File: src/rtl/piso_tx_pkg.sv
// Shared types and constants for the parallel-in serial-out transmitter.
// The optional parity stage is enabled with the PISO_TX_PARITY_EN macro.
package piso_tx_pkg;

    typedef enum logic [1:0] {
        IDLE  = 2'd0,
        SHIFT = 2'd1,
        PAR   = 2'd2
    } state_t;

    localparam logic SOUT_IDLE = 1'b1;

    // The counter must hold WIDTH-1 at load time.
    function automatic int cnt_width(input int width);
        return $clog2(width + 1);
    endfunction

endpackage

File: src/rtl/piso_bit_counter.sv
// Loadable down-counter with synchronous clear and a terminal-count flag.
// Used by piso_shift_tx to track the remaining data bits in a frame.
module piso_bit_counter #(
    parameter int CW = 4
) (
    input  logic          clk,
    input  logic          clear,
    input  logic          load,
    input  logic [CW-1:0] load_val,
    input  logic          dec,
    output logic          tc
);

    localparam logic [CW-1:0] ONE = CW'(1);

    logic [CW-1:0] count;

    always_ff @(posedge clk) begin
        if (clear) begin
            count <= '0;
        end else if (load) begin
            count <= load_val;
        end else if (dec && (count != '0)) begin
            count <= count - ONE;
        end
    end

    assign tc = (count == '0);

endmodule

File: src/rtl/piso_shift_tx.sv
// Parallel-in serial-out transmitter with a complementary serial output pair.
// Defining PISO_TX_PARITY_EN appends an even-parity bit after the data bits.
module piso_shift_tx
    import piso_tx_pkg::*;
#(
    parameter int WIDTH     = 8,
    parameter bit MSB_FIRST = 1'b1
) (
    input  logic             clk,
    input  logic             clear,
    input  logic [WIDTH-1:0] din,
    input  logic             din_valid,
    output logic             din_ready,
    output logic             sout,
    output logic             sout_bar,
    output logic             busy,
    output logic             done
);

    localparam int            CW   = cnt_width(WIDTH);
    localparam logic [CW-1:0] LAST = CW'(WIDTH - 1);

    // Handshake: a word transfers at a rising edge where din_valid and
    // din_ready are both high; din_valid may stay high while din_ready is low
    // and the word waits, unchanged, until the next IDLE edge accepts it.

    state_t           state, state_d;
    logic [WIDTH-1:0] sreg, sreg_rot;
    logic             first_bit, next_bit;
    logic             load, shift, tc;
    logic             sout_d, busy_d, done_d;

`ifdef PISO_TX_PARITY_EN
    logic par_q;

    always_ff @(posedge clk) begin
        if (clear) begin
            par_q <= 1'b0;
        end else if (load) begin
            par_q <= ^din;
        end
    end
`endif

    assign din_ready = (state == IDLE) && !clear;

    // The register rotates rather than shifts so no stored bit goes unread;
    // the bit leaving the output end is never presented again.
    always_comb begin
        if (MSB_FIRST) begin
            first_bit = din[WIDTH-1];
            next_bit  = sreg[WIDTH-2];
            sreg_rot  = {sreg[WIDTH-2:0], sreg[WIDTH-1]};
        end else begin
            first_bit = din[0];
            next_bit  = sreg[1];
            sreg_rot  = {sreg[0], sreg[WIDTH-1:1]};
        end
    end

    piso_bit_counter #(
        .CW(CW)
    ) u_bit_counter (
        .clk     (clk),
        .clear   (clear),
        .load    (load),
        .load_val(LAST),
        .dec     (shift),
        .tc      (tc)
    );

    always_ff @(posedge clk) begin
        if (clear) begin
            state <= IDLE;
        end else begin
            state <= state_d;
        end
    end

    always_comb begin
        state_d = state;
        sout_d  = SOUT_IDLE;
        busy_d  = 1'b0;
        done_d  = 1'b0;
        load    = 1'b0;
        shift   = 1'b0;
        case (state)
            IDLE: begin
                if (din_valid && din_ready) begin
                    load    = 1'b1;
                    state_d = SHIFT;
                    sout_d  = first_bit;
                    busy_d  = 1'b1;
                end
            end
            SHIFT: begin
                if (!tc) begin
                    shift  = 1'b1;
                    sout_d = next_bit;
                    busy_d = 1'b1;
                end else begin
`ifdef PISO_TX_PARITY_EN
                    state_d = PAR;
                    sout_d  = par_q;
                    busy_d  = 1'b1;
`else
                    state_d = IDLE;
                    done_d  = 1'b1;
`endif
                end
            end
`ifdef PISO_TX_PARITY_EN
            PAR: begin
                state_d = IDLE;
                done_d  = 1'b1;
            end
`endif
            default: begin
                state_d = IDLE;
            end
        endcase
    end

    // sout_bar is registered from the same next value so the pair never skews.
    always_ff @(posedge clk) begin
        if (clear) begin
            sreg     <= '0;
            sout     <= SOUT_IDLE;
            sout_bar <= ~SOUT_IDLE;
            busy     <= 1'b0;
            done     <= 1'b0;
        end else begin
            if (load) begin
                sreg <= din;
            end else if (shift) begin
                sreg <= sreg_rot;
            end
            sout     <= sout_d;
            sout_bar <= ~sout_d;
            busy     <= busy_d;
            done     <= done_d;
        end
    end

endmodule

File: config.mk
export PLATFORM = asap7
export DESIGN_NAME = piso_shift_tx
export DESIGN_NICKNAME = d
export VERILOG_FILES = /design/src/rtl/piso_tx_pkg.sv /design/src/rtl/piso_bit_counter.sv /design/src/rtl/piso_shift_tx.sv
export SDC_FILE = /design/constraint.sdc
export NUM_CORES = 1
export LEC_CHECK = 0
export BUFFER_PORTS_ARGS = -buffer_cell BUFx2_ASAP7_75t_R
export CAP_MARGIN = 20
export CORE_MARGIN = 1
export CORE_UTILIZATION = 45
export CORNER = TC
export CTS_CLUSTER_SIZE = 12
export DETAILED_ROUTE_END_ITERATION = 8
export GPL_TIMING_DRIVEN = 0
export PLACE_DENSITY = 0.66
export SETUP_SLACK_MARGIN = 20.0
export SYNTH_ARGS = -nofsm -noshare
export SYNTH_HDL_FRONTEND = slang
export SYNTH_SLANG_ARGS = --single-unit
export TNS_END_PERCENT = 50
File: constraint.sdc
# times in ps, capacitances in fF
create_clock -name clk -period 270 [get_ports clk]
set_input_delay 27 -clock clk [delete_from_list [all_inputs] [get_ports clk]]
set_output_delay 27 -clock clk [all_outputs]
set_load 0.5 [all_outputs]
==> summary.txt, run 1 <==
Timing
  • Final Skew: roughly 3.4 ps
  • Final TNS setup: 0 ps
  • PnR worst setup slack: 35.11 ps
  • FMAX: between 4000 and 5000 MHz
  • Slew margin rel.: roughly four fifths
  • Final Hold Fails: 0
  • Final worst path period share: 87.00%
  • Setup violations, final: 0
  • RSZ-0062 raised after global routing: no
  • Slew @ Worst Pin: between 50 and 60 ps
  • Final Slew Violations: 0
  • Final worst path period need: approximately 230 ps
  • Hold Slack: approximately 8.6 ps

Logic synthesis
  • Syn Area/Cell: 0.1456 um2
  • Top-area cell type share of the netlist area: between 40% and 50%
  • Distinct cell type count after synthesis: 23
  • Synthesized area: 12.23 um2
  • Leading area contributor after synthesis: DFFHQNx1
  • Top post-synthesis cells by area: DFFHQNx1, AOI211x1, AO221x2
  • Cells after synthesis: 84
  • Seq/Total Area, Yosys: about two fifths
  • Synth Register Bits: 17
  • Syn_nets: between 90 and 100
  • Synth warn: 1

Setup path
  • FF-to-FF path depth: 4
  • Capture point of the worst path: din_ready
  • Crit path DAT: 208 ps
  • Reg2reg start: u_bit_counter.count[2]$_SDFFE_PP0P_
  • Worst EP required: roughly 240 ps
  • Worst r2r dst: sreg[4]$_SDFFE_PP0P_
  • Startpoint Class: flop
  • Worst Setup End Kind: output pin
  • Worst Path Class, Setup: reg2out
  • R2R Setup Slk: 59 ps
  • CP Launch Point: state[0]$_SDFFE_PP0P_
  • CP max FO: 10

CTS
  • PostCTS Resize Cnt: 0
  • Cts hold-fix bufs: 0
  • Maximum root-to-sink buffer count: 2
  • Clock latency on the worst-skew pair: ~44 ps
  • CTS buffer count: 3
  • CTS HTree Levels: 1
  • Buffer count from post-CTS setup fixing: 0
  • # clock sinks: 17
  • Worst-path clk slew: about 30 ps
  • Root Buffer Master: BUFx2
  • TritonCTS clock tree: done

Floorplanning
  • # IOs: 16
  • Row Count: 19
  • Starting density of the core: 46.00%
  • Core ar.: ~27 um2
  • Die height: approximately 7.2 um
  • Chip width: ~7.2 um
  • Total die area: approximately 52 um2

Cells and area
  • Final #Nets: between 100 and 150
  • Final Instance Area: 14.65 um2
  • Area growth, synth to finish: 19.78%
  • Commonest non-fill, non-tap cell in the layout: BUFx2
  • Fillers: 147
  • Number of diodes: 0
  • Share of post-route cells with drive strength above 1: a little over 50%
  • Most frequent cells in the layout: BUFx2, DFFHQNx1, OA21x2

Status
  • Outcome: finished clean

GRT
  • Global-route wire length before repair: ~360 um
  • Gr ovfl total: 0
  • Largest net degree at the start of global routing: 11
  • Vias in the first global route: ~800
  • Tot GR Track Use: approximately 5.5%

Place
  • Input/output buffers: 14
  • Post-place setup slack: 61.22 ps
  • Gpl congestion: roughly 0.48
  • Area after DPL: about 14 um2
  • Hpwl dp: 149.3 um

Route
  • Routed Antenna Nets: 0
  • Drt via density: about 6.1
  • WL final: approximately 210 um
  • Avg WL per Cell: around 1.5 um
  • Drt initial violations: 34
  • Initial DRT Pass Iterations: 5
  • Routed vias: roughly 850
  • # DRC: 0

Pwr
  • P_leak: 11.63 nW
  • Power Density: approximately 11000 mW/mm2
  • Internal power: around 0.00011 W
  • Net switching power: between 0.00004 and 0.00005 W
  • Combinational share of power: between 20% and 30%
  • VDD IR max: 4.322 mV
  • Clock network fraction of total power: approximately a quarter
  • Seq pwr share: between 50% and 60%
  • Switch share: around 28%

Worst hold path
  • Hold path startpoint: din[5]
  • Hold Crit Class: in2reg

Job
  • Max-cap violations: 0
[cells in the mapped netlist (all sizes together)]
master  instances
DFFHQN         17
OA21           12
INV            11
AO221           9
AOI211          8
BUF             7
AND2            3
AOI21           3
AND4            2
AO21            2
NOR2            2
OR3             2
AND3            1
AND5            1
NAND2           1
OA211           1
OA31            1
OR4             1
[registers in the layout, summed over array words and instances (netlist names)]
name,cells
busy,1
state,1
u_bit_counter.count,4
sreg,8
sout_bar,1
done,1
sout,1
[final cells by class]
type / instances / area, um2 / area share [%]
Multi-Input combinational cell: 49 / 6.138 / 41.89
Tap cell: 38 / 1.108 / 7.562
Clock buffer: 4 / 0.2916 / 1.990
Inverter: 11 / 0.4957 / 3.383
Sequential cell: 17 / 4.957 / 33.83
Timing Repair Buffer: 14 / 1.021 / 6.965
Buffer: 7 / 0.6415 / 4.378
[kinds of logic (layout without fill, tap and decap cells)]
family / Yosys count / after routing / synth area share, %
flip-flops: 17 / 17 / 40.52
buffers and inverters: 18 / 36 / 9.297
AO/OA/AOI/OAI: 36 / 36 / 40.29
AND/OR/NAND/NOR: 13 / 13 / 9.893
[per-stage QoR]
stage / std cells / utilization, % / total power, W
3_3_place_gp: 136 / 54.00 / 0.0001202
4_1_cts: 140 / 55.10 / 0.0001561
2_1_floorplan: 84 / - / 0.0001134
3_5_place_dp: 136 / 54.00 / 0.0001204
6_report: 140 / 55.10 / 0.0001554
5_1_grt: 140 / 55.10 / 0.0001601
[how the worst min path moves through the flow]
stage	cells past startpoint	to	slack, ps
5_1_grt	2	sreg[5]$_SDFFE_PP0P_	7
3_3_place_gp	3	sout_bar$_SDFF_PP0_	61
6_report	2	sreg[5]$_SDFFE_PP0P_	9
3_5_place_dp	3	sout_bar$_SDFF_PP0_	60
2_1_floorplan	2	sout_bar$_SDFF_PP0_	42
4_1_cts	2	sreg[5]$_SDFFE_PP0P_	8
[per-layer routing]
layer	GRT usage, %	vias up	routed length, um
M5	1.341	0	4
M2	12.23	452	88
M3	10.81	41	100
M4	2.459	9	18
M6	0	0	0
M7	0	-	0
M1	-	345	-
[critical path, stage by stage (launching register included)]
cell and delay, ps:
DFFHQNx1 76, BUFx2 43, AND2x2 27, BUFx2 18
[power by group through the flow]
stage | clock (W) | sequential, W | combinational, W
global placement | 0 | 0.0000882 | 0.0000320
floorplan | 0 | 0.0000878 | 0.0000257
CTS | 0.0000387 | 0.0000851 | 0.0000324
finish | 0.0000381 | 0.0000851 | 0.0000322
detailed placement | 0 | 0.0000883 | 0.0000321
global route | 0.0000405 | 0.0000855 | 0.0000341
(Power assumes the default switching activity.)
==> inputs of run 2 (changes only) <==
Settings changed: MAX_ROUTING_LAYER set to M5.
==> run 2 against run 1 <==
Against the previous run: die area unchanged; global-route usage rose by 1.7 points; largest power group unchanged; sequential power about the same; non-clock buffer count unchanged; hold slack gained 0.32 ps; via count increased by 0.12%.
==> summary.txt, run 2 (synthesized netlist as in run 1, its figures left out) <==
Route
  • Initial DRT Pass Iterations: 4 (-1)
  • WL final: 211 um (-0.47%)
  • Routed vias: 848 (+0.12%)
  • Routed Antenna Nets: 0 (unchanged)
  • # DRC: 0 (unchanged)
  • Drt initial violations: 32 (-5.9%)
  • Avg WL per Cell: 1.507 um (-0.47%)
  • Drt via density: 6.057 (+0.12%)

Floorplanning
  • Total die area: 52.03 um2 (unchanged)
  • Starting density of the core: 46.00% (unchanged)
  • Core ar.: 26.59 um2 (unchanged)
  • Row Count: 19 (unchanged)
  • # IOs: 16 (unchanged)
  • Chip width: 7.213 um (unchanged)
  • Die height: 7.213 um (unchanged)

Timing
  • Final worst path period share: 86.85% (-0.15 points)
  • Setup violations, final: 0 (unchanged)
  • PnR worst setup slack: 35.52 ps (+0.4092 ps)
  • Final TNS setup: 0 ps (unchanged)
  • FMAX: 4265 MHz (+0.17%)
  • Slew margin rel.: 81.51% (about the same)
  • Final Slew Violations: 0 (unchanged)
  • Slew @ Worst Pin: 59.15 ps (+0.004974 ps)
  • RSZ-0062 raised after global routing: no
  • Final Hold Fails: 0 (unchanged)
  • Final Skew: 3.222 ps (-0.1402 ps)
  • Final worst path period need: 234.5 ps (-0.4092 ps)

CTS
  • # clock sinks: 17 (unchanged)
  • Maximum root-to-sink buffer count: 2 (unchanged)
  • Clock latency on the worst-skew pair: 44 ps (about the same)
  • Buffer count from post-CTS setup fixing: 0 (unchanged)
  • Cts hold-fix bufs: 0 (unchanged)
  • CTS buffer count: 3 (unchanged)
  • Root Buffer Master: BUFx2
  • Worst-path clk slew: 30 ps (about the same)
  • TritonCTS clock tree: done
  • CTS HTree Levels: 1 (unchanged)
  • PostCTS Resize Cnt: 0 (unchanged)

Cells and area
  • Largest regs: sreg (8), u_bit_counter.count (4)
  • Number of diodes: 0 (unchanged)
  • Max reg flops: 8 (unchanged)
  • Reg with most FFs: sreg
  • Final Instance Area: 14.65 um2 (unchanged)
  • Commonest non-fill, non-tap cell in the layout: BUFx2
  • Multi-input logic area: 6.138 um2 (unchanged)
  • Fillers: 147 (unchanged)
  • Area growth, synth to finish: 19.78% (unchanged)
  • Most frequent cells in the layout: BUFx2, DFFHQNx1, OA21x2
  • Final #Nets: 114 (unchanged)
  • FF/Latch Area: 4.957 um2 (unchanged)
  • Share of post-route cells with drive strength above 1: 50.98% (unchanged)

Setup path
  • Worst Setup End Kind: output pin
  • Worst EP required: 243 ps (about the same)
  • Startpoint Class: flop
  • CP max FO: 10 (unchanged)
  • Crit path DAT: 207 ps (about the same)
  • Worst Path Class, Setup: reg2out

GRT
  • Gr ovfl total: 0 (unchanged)
  • Vias in the first global route: 803 (+0.25%)
  • Global-route wire length before repair: 360 um (-0.28%)
  • Tot GR Track Use: 7.169% (+1.7 points)
  • Largest net degree at the start of global routing: 11 (unchanged)

Place
  • Post-place setup slack: 61.19 ps (-0.02650 ps)
  • Hpwl dp: 149.3 um (unchanged)
  • Input/output buffers: 14 (unchanged)
  • Gpl congestion: 0.5272 (+10%)
  • Area after DPL: 14.36 um2 (unchanged)

Pwr
  • P_leak: 11.63 nW (unchanged)
  • VDD IR max: 4.299 mV (-0.54%)
  • Power Density: 10590 mW/mm2 (-0.15%)
  • Total power: 0.0001552 W (-0.15%)

Job
  • Max-cap violations: 0 (unchanged)

Status
  • Outcome: finished clean

Worst hold path
  • Hold Crit Class: in2reg
[run 2: path summary, 6_finish.rpt]
check,cells past startpoint,startpoint,slack [ps],end
min reg2reg,1,u_bit_counter.count[3]$_SDFFE_PP0P_,69,done$_SDFF_PP0_
min,2,din[5],9,sreg[5]$_SDFFE_PP0P_
max,3,state[0]$_SDFFE_PP0P_,36,din_ready
max reg2reg,4,u_bit_counter.count[2]$_SDFFE_PP0P_,59,sreg[4]$_SDFFE_PP0P_
[run 2: stage by stage]
step                instances  hold slack, ps  utilization (%)
finish                    140           8.955            55.10
global route              140           6.740            55.10
CTS                       140           7.874            55.10
detailed placement        136           59.80            54.00
global placement          136           60.79            54.00
floorplan                  84           41.60                -
[run 2: metal layers]
metal  global-route usage [%]  routed length (um)
M7                          -                   0
M6                          -                   0
M5                      1.509                   5
M4                      1.885                  13
M3                      10.69                  97
M2                      12.75                  94
[run 2: cell type report]
| class | count | area share [%] |
|---|---|---|
| plain buffers | 7 | 4.378 |
| clock buffers | 4 | 1.990 |
| inverters | 11 | 3.383 |
| multi-input cells | 49 | 41.89 |
| flip-flops and latches | 17 | 33.83 |
| well taps | 38 | 7.562 |
| repair buffers | 14 | 6.965 |
[run 2: where the power goes]
part           switching [W]  leakage [nW]  internal [W]
Clock              0.0000228         0.273     0.0000151
Sequential        0.00000389          3.81     0.0000812
Combinational      0.0000164          7.54     0.0000158
Total              0.0000431          11.6      0.000112
[run 2: critical path, cell delays in order (launching register included)]
cell,delay [ps]
DFFHQNx1,76
BUFx2,43
AND2x2,27
BUFx2,18
==> inputs of run 3 (changes only) <==
Settings changed: CELL_PAD_IN_SITES_DETAIL_PLACEMENT set to 1, CELL_PAD_IN_SITES_GLOBAL_PLACEMENT set to 1, CORE_UTILIZATION 45 to 44, PLACE_DENSITY 0.66 to 0.77.
==> run 3 against run 2 <==
Against the previous run: combinational power up 1%; critical path depth unchanged; hold slack worse by 0.96 ps; largest power group unchanged; via count down 0.12%; largest cell class unchanged; sequential power barely moved; power increased by 0.63%; clock skew down 0.23 ps; utilization down 0.57 points; critical path type unchanged.
==> summary.txt, run 3 (synthesized netlist as in run 1, its figures left out) <==
Setup path
  • Worst Setup End Kind: output pin
  • Crit path DAT: 207 ps (about the same)
  • Worst EP required: 243 ps (about the same)
  • CP max FO: 10 (unchanged)
  • Worst Path Class, Setup: reg2out
  • Startpoint Class: flop

Timing
  • Final TNS setup: 0 ps (unchanged)
  • Final Skew: 2.991 ps (-0.2310 ps)
  • Final Hold Fails: 0 (unchanged)
  • RSZ-0062 raised after global routing: no
  • FMAX: 4275 MHz (+0.25%)
  • Setup violations, final: 0 (unchanged)
  • Final Slew Violations: 0 (unchanged)
  • Final worst path period need: 233.9 ps (-0.5798 ps)
  • Final worst path period share: 86.63% (-0.21 points)
  • Slew @ Worst Pin: 60.04 ps (+0.8816 ps)
  • Slew margin rel.: 81.24% (-0.28 points)

CTS
  • # clock sinks: 17 (unchanged)
  • TritonCTS clock tree: done
  • Buffer count from post-CTS setup fixing: 0 (unchanged)
  • Cts hold-fix bufs: 0 (unchanged)
  • Worst-path clk slew: 30 ps (about the same)
  • CTS buffer count: 3 (unchanged)
  • CTS HTree Levels: 1 (unchanged)
  • Clock latency on the worst-skew pair: 44 ps (about the same)
  • PostCTS Resize Cnt: 0 (unchanged)
  • Root Buffer Master: BUFx2
  • Maximum root-to-sink buffer count: 2 (unchanged)

Route
  • Drt initial violations: 43 (+34%)
  • Initial DRT Pass Iterations: 4 (unchanged)
  • Drt via density: 6.050 (-0.12%)
  • Avg WL per Cell: 1.650 um (+9.5%)
  • Routed Antenna Nets: 0 (unchanged)
  • Routed vias: 847 (-0.12%)
  • # DRC: 0 (unchanged)
  • WL final: 231 um (+9.5%)

Floorplanning
  • # IOs: 16 (unchanged)
  • Row Count: 19 (unchanged)
  • Core ar.: 26.87 um2 (+1.0%)
  • Total die area: 52.88 um2 (+1.6%)
  • Die height: 7.272 um (+0.82%)
  • Starting density of the core: 45.52% (-0.47 points)
  • Chip width: 7.272 um (+0.82%)

Pwr
  • Net switching power: 0.00004407 W (+2.3%)
  • P_leak: 11.63 nW (unchanged)
  • Combinational share of power: 20.8% (about the same)
  • Clock network fraction of total power: 24.6% (+0.2 points)
  • Power Density: 10660 mW/mm2 (+0.63%)
  • Internal power: 0.0001121 W (about the same)
  • Switch share: 28.22% (+0.46 points)
  • Seq pwr share: 54.5% (-0.3 points)
  • VDD IR max: 3.364 mV (-22%)

Cells and area
  • Final #Nets: 114 (unchanged)
  • Commonest non-fill, non-tap cell in the layout: BUFx2
  • Number of diodes: 0 (unchanged)
  • FF/Latch Area: 4.957 um2 (unchanged)
  • Fillers: 192 (+31%)
  • Largest regs: sreg (8), u_bit_counter.count (4)
  • Share of post-route cells with drive strength above 1: 50.98% (unchanged)
  • Max reg flops: 8 (unchanged)
  • Most frequent cells in the layout: BUFx2, DFFHQNx1, OA21x2
  • Reg with most FFs: sreg
  • Fin util: 54.53% (-0.57 points)
  • Area growth, synth to finish: 19.78% (unchanged)
  • Multi-input logic area: 6.138 um2 (unchanged)

Place
  • Hpwl dp: 167.9 um (+12%)
  • Gpl congestion: 0.5229 (-0.82%)
  • Input/output buffers: 14 (unchanged)

Job
  • Max-cap violations: 0 (unchanged)

Status
  • Outcome: finished clean

Worst hold path
  • Hold Crit Class: in2reg

GRT
  • Tot GR Track Use: 7.468% (+0.30 points)
  • Gr ovfl total: 0 (unchanged)
  • Vias in the first global route: 844 (+5.1%)
  • Global-route wire length before repair: 375 um (+4.2%)
  • Largest net degree at the start of global routing: 11 (unchanged)
==> run 3: metal layers <==
metal  vias up  track usage, %  wire length [um]
M6           0               -                 0
M5           0           2.159                 8
M2         450           13.10                90
M7           -               -                 0
M4          10           2.193                21
M1         345               -                 -
M3          42           10.67               109
==> run 3: area by class of cell <==
cell class	instances	area share, %
multi-input cells	49	41.89
repair buffers	14	6.965
clock buffers	4	1.990
well taps	38	7.562
plain buffers	7	4.378
flip-flops and latches	17	33.83
inverters	11	3.383
==> run 3: worst paths after layout <==
check | start | to | slack, ps | cells after the start
hold / removal | din[3] | sreg[3]$_SDFFE_PP0P_ | 8 | 2
setup / recovery | state[0]$_SDFFE_PP0P_ | din_ready | 36 | 3
setup reg to reg | u_bit_counter.count[2]$_SDFFE_PP0P_ | sreg[6]$_SDFFE_PP0P_ | 58 | 4
hold reg to reg | u_bit_counter.count[3]$_SDFFE_PP0P_ | done$_SDFF_PP0_ | 69 | 1
==> run 3: worst max-delay path: stages, from the launching register on <==
cell,delay (ps)
DFFHQNx1,74
BUFx2,43
AND2x2,27
BUFx2,18
==> run 3: power by group through the flow <==
stage	logic, W	registers (W)	clock network [W]
final	0.0000326	0.0000851	0.0000385
after floorplan	0.0000257	0.0000878	0
after detailed placement	0.0000325	0.0000883	0
after CTS	0.0000327	0.0000852	0.0000386
after global placement	0.0000321	0.0000882	0
after global routing	0.0000342	0.0000855	0.0000406
==> run 3: stage by stage <==
| step | hold WS, ps | power [W] | setup slack (ps) | cells | area [um2] |
|---|---|---|---|---|---|
| 3_3_place_gp | 60.73 | 0.0001203 | 60.36 | 136 | 14.36 |
| 4_1_cts | 8.330 | 0.0001565 | 35.32 | 140 | 14.65 |
| 6_report | 7.996 | 0.0001562 | 36.10 | 140 | 14.65 |
| 3_5_place_dp | 61.64 | 0.0001208 | 61.48 | 136 | 14.36 |
| 5_1_grt | 6.603 | 0.0001603 | 28.42 | 140 | 14.65 |
| 2_1_floorplan | 41.60 | 0.0001134 | 71.23 | 84 | 12.23 |
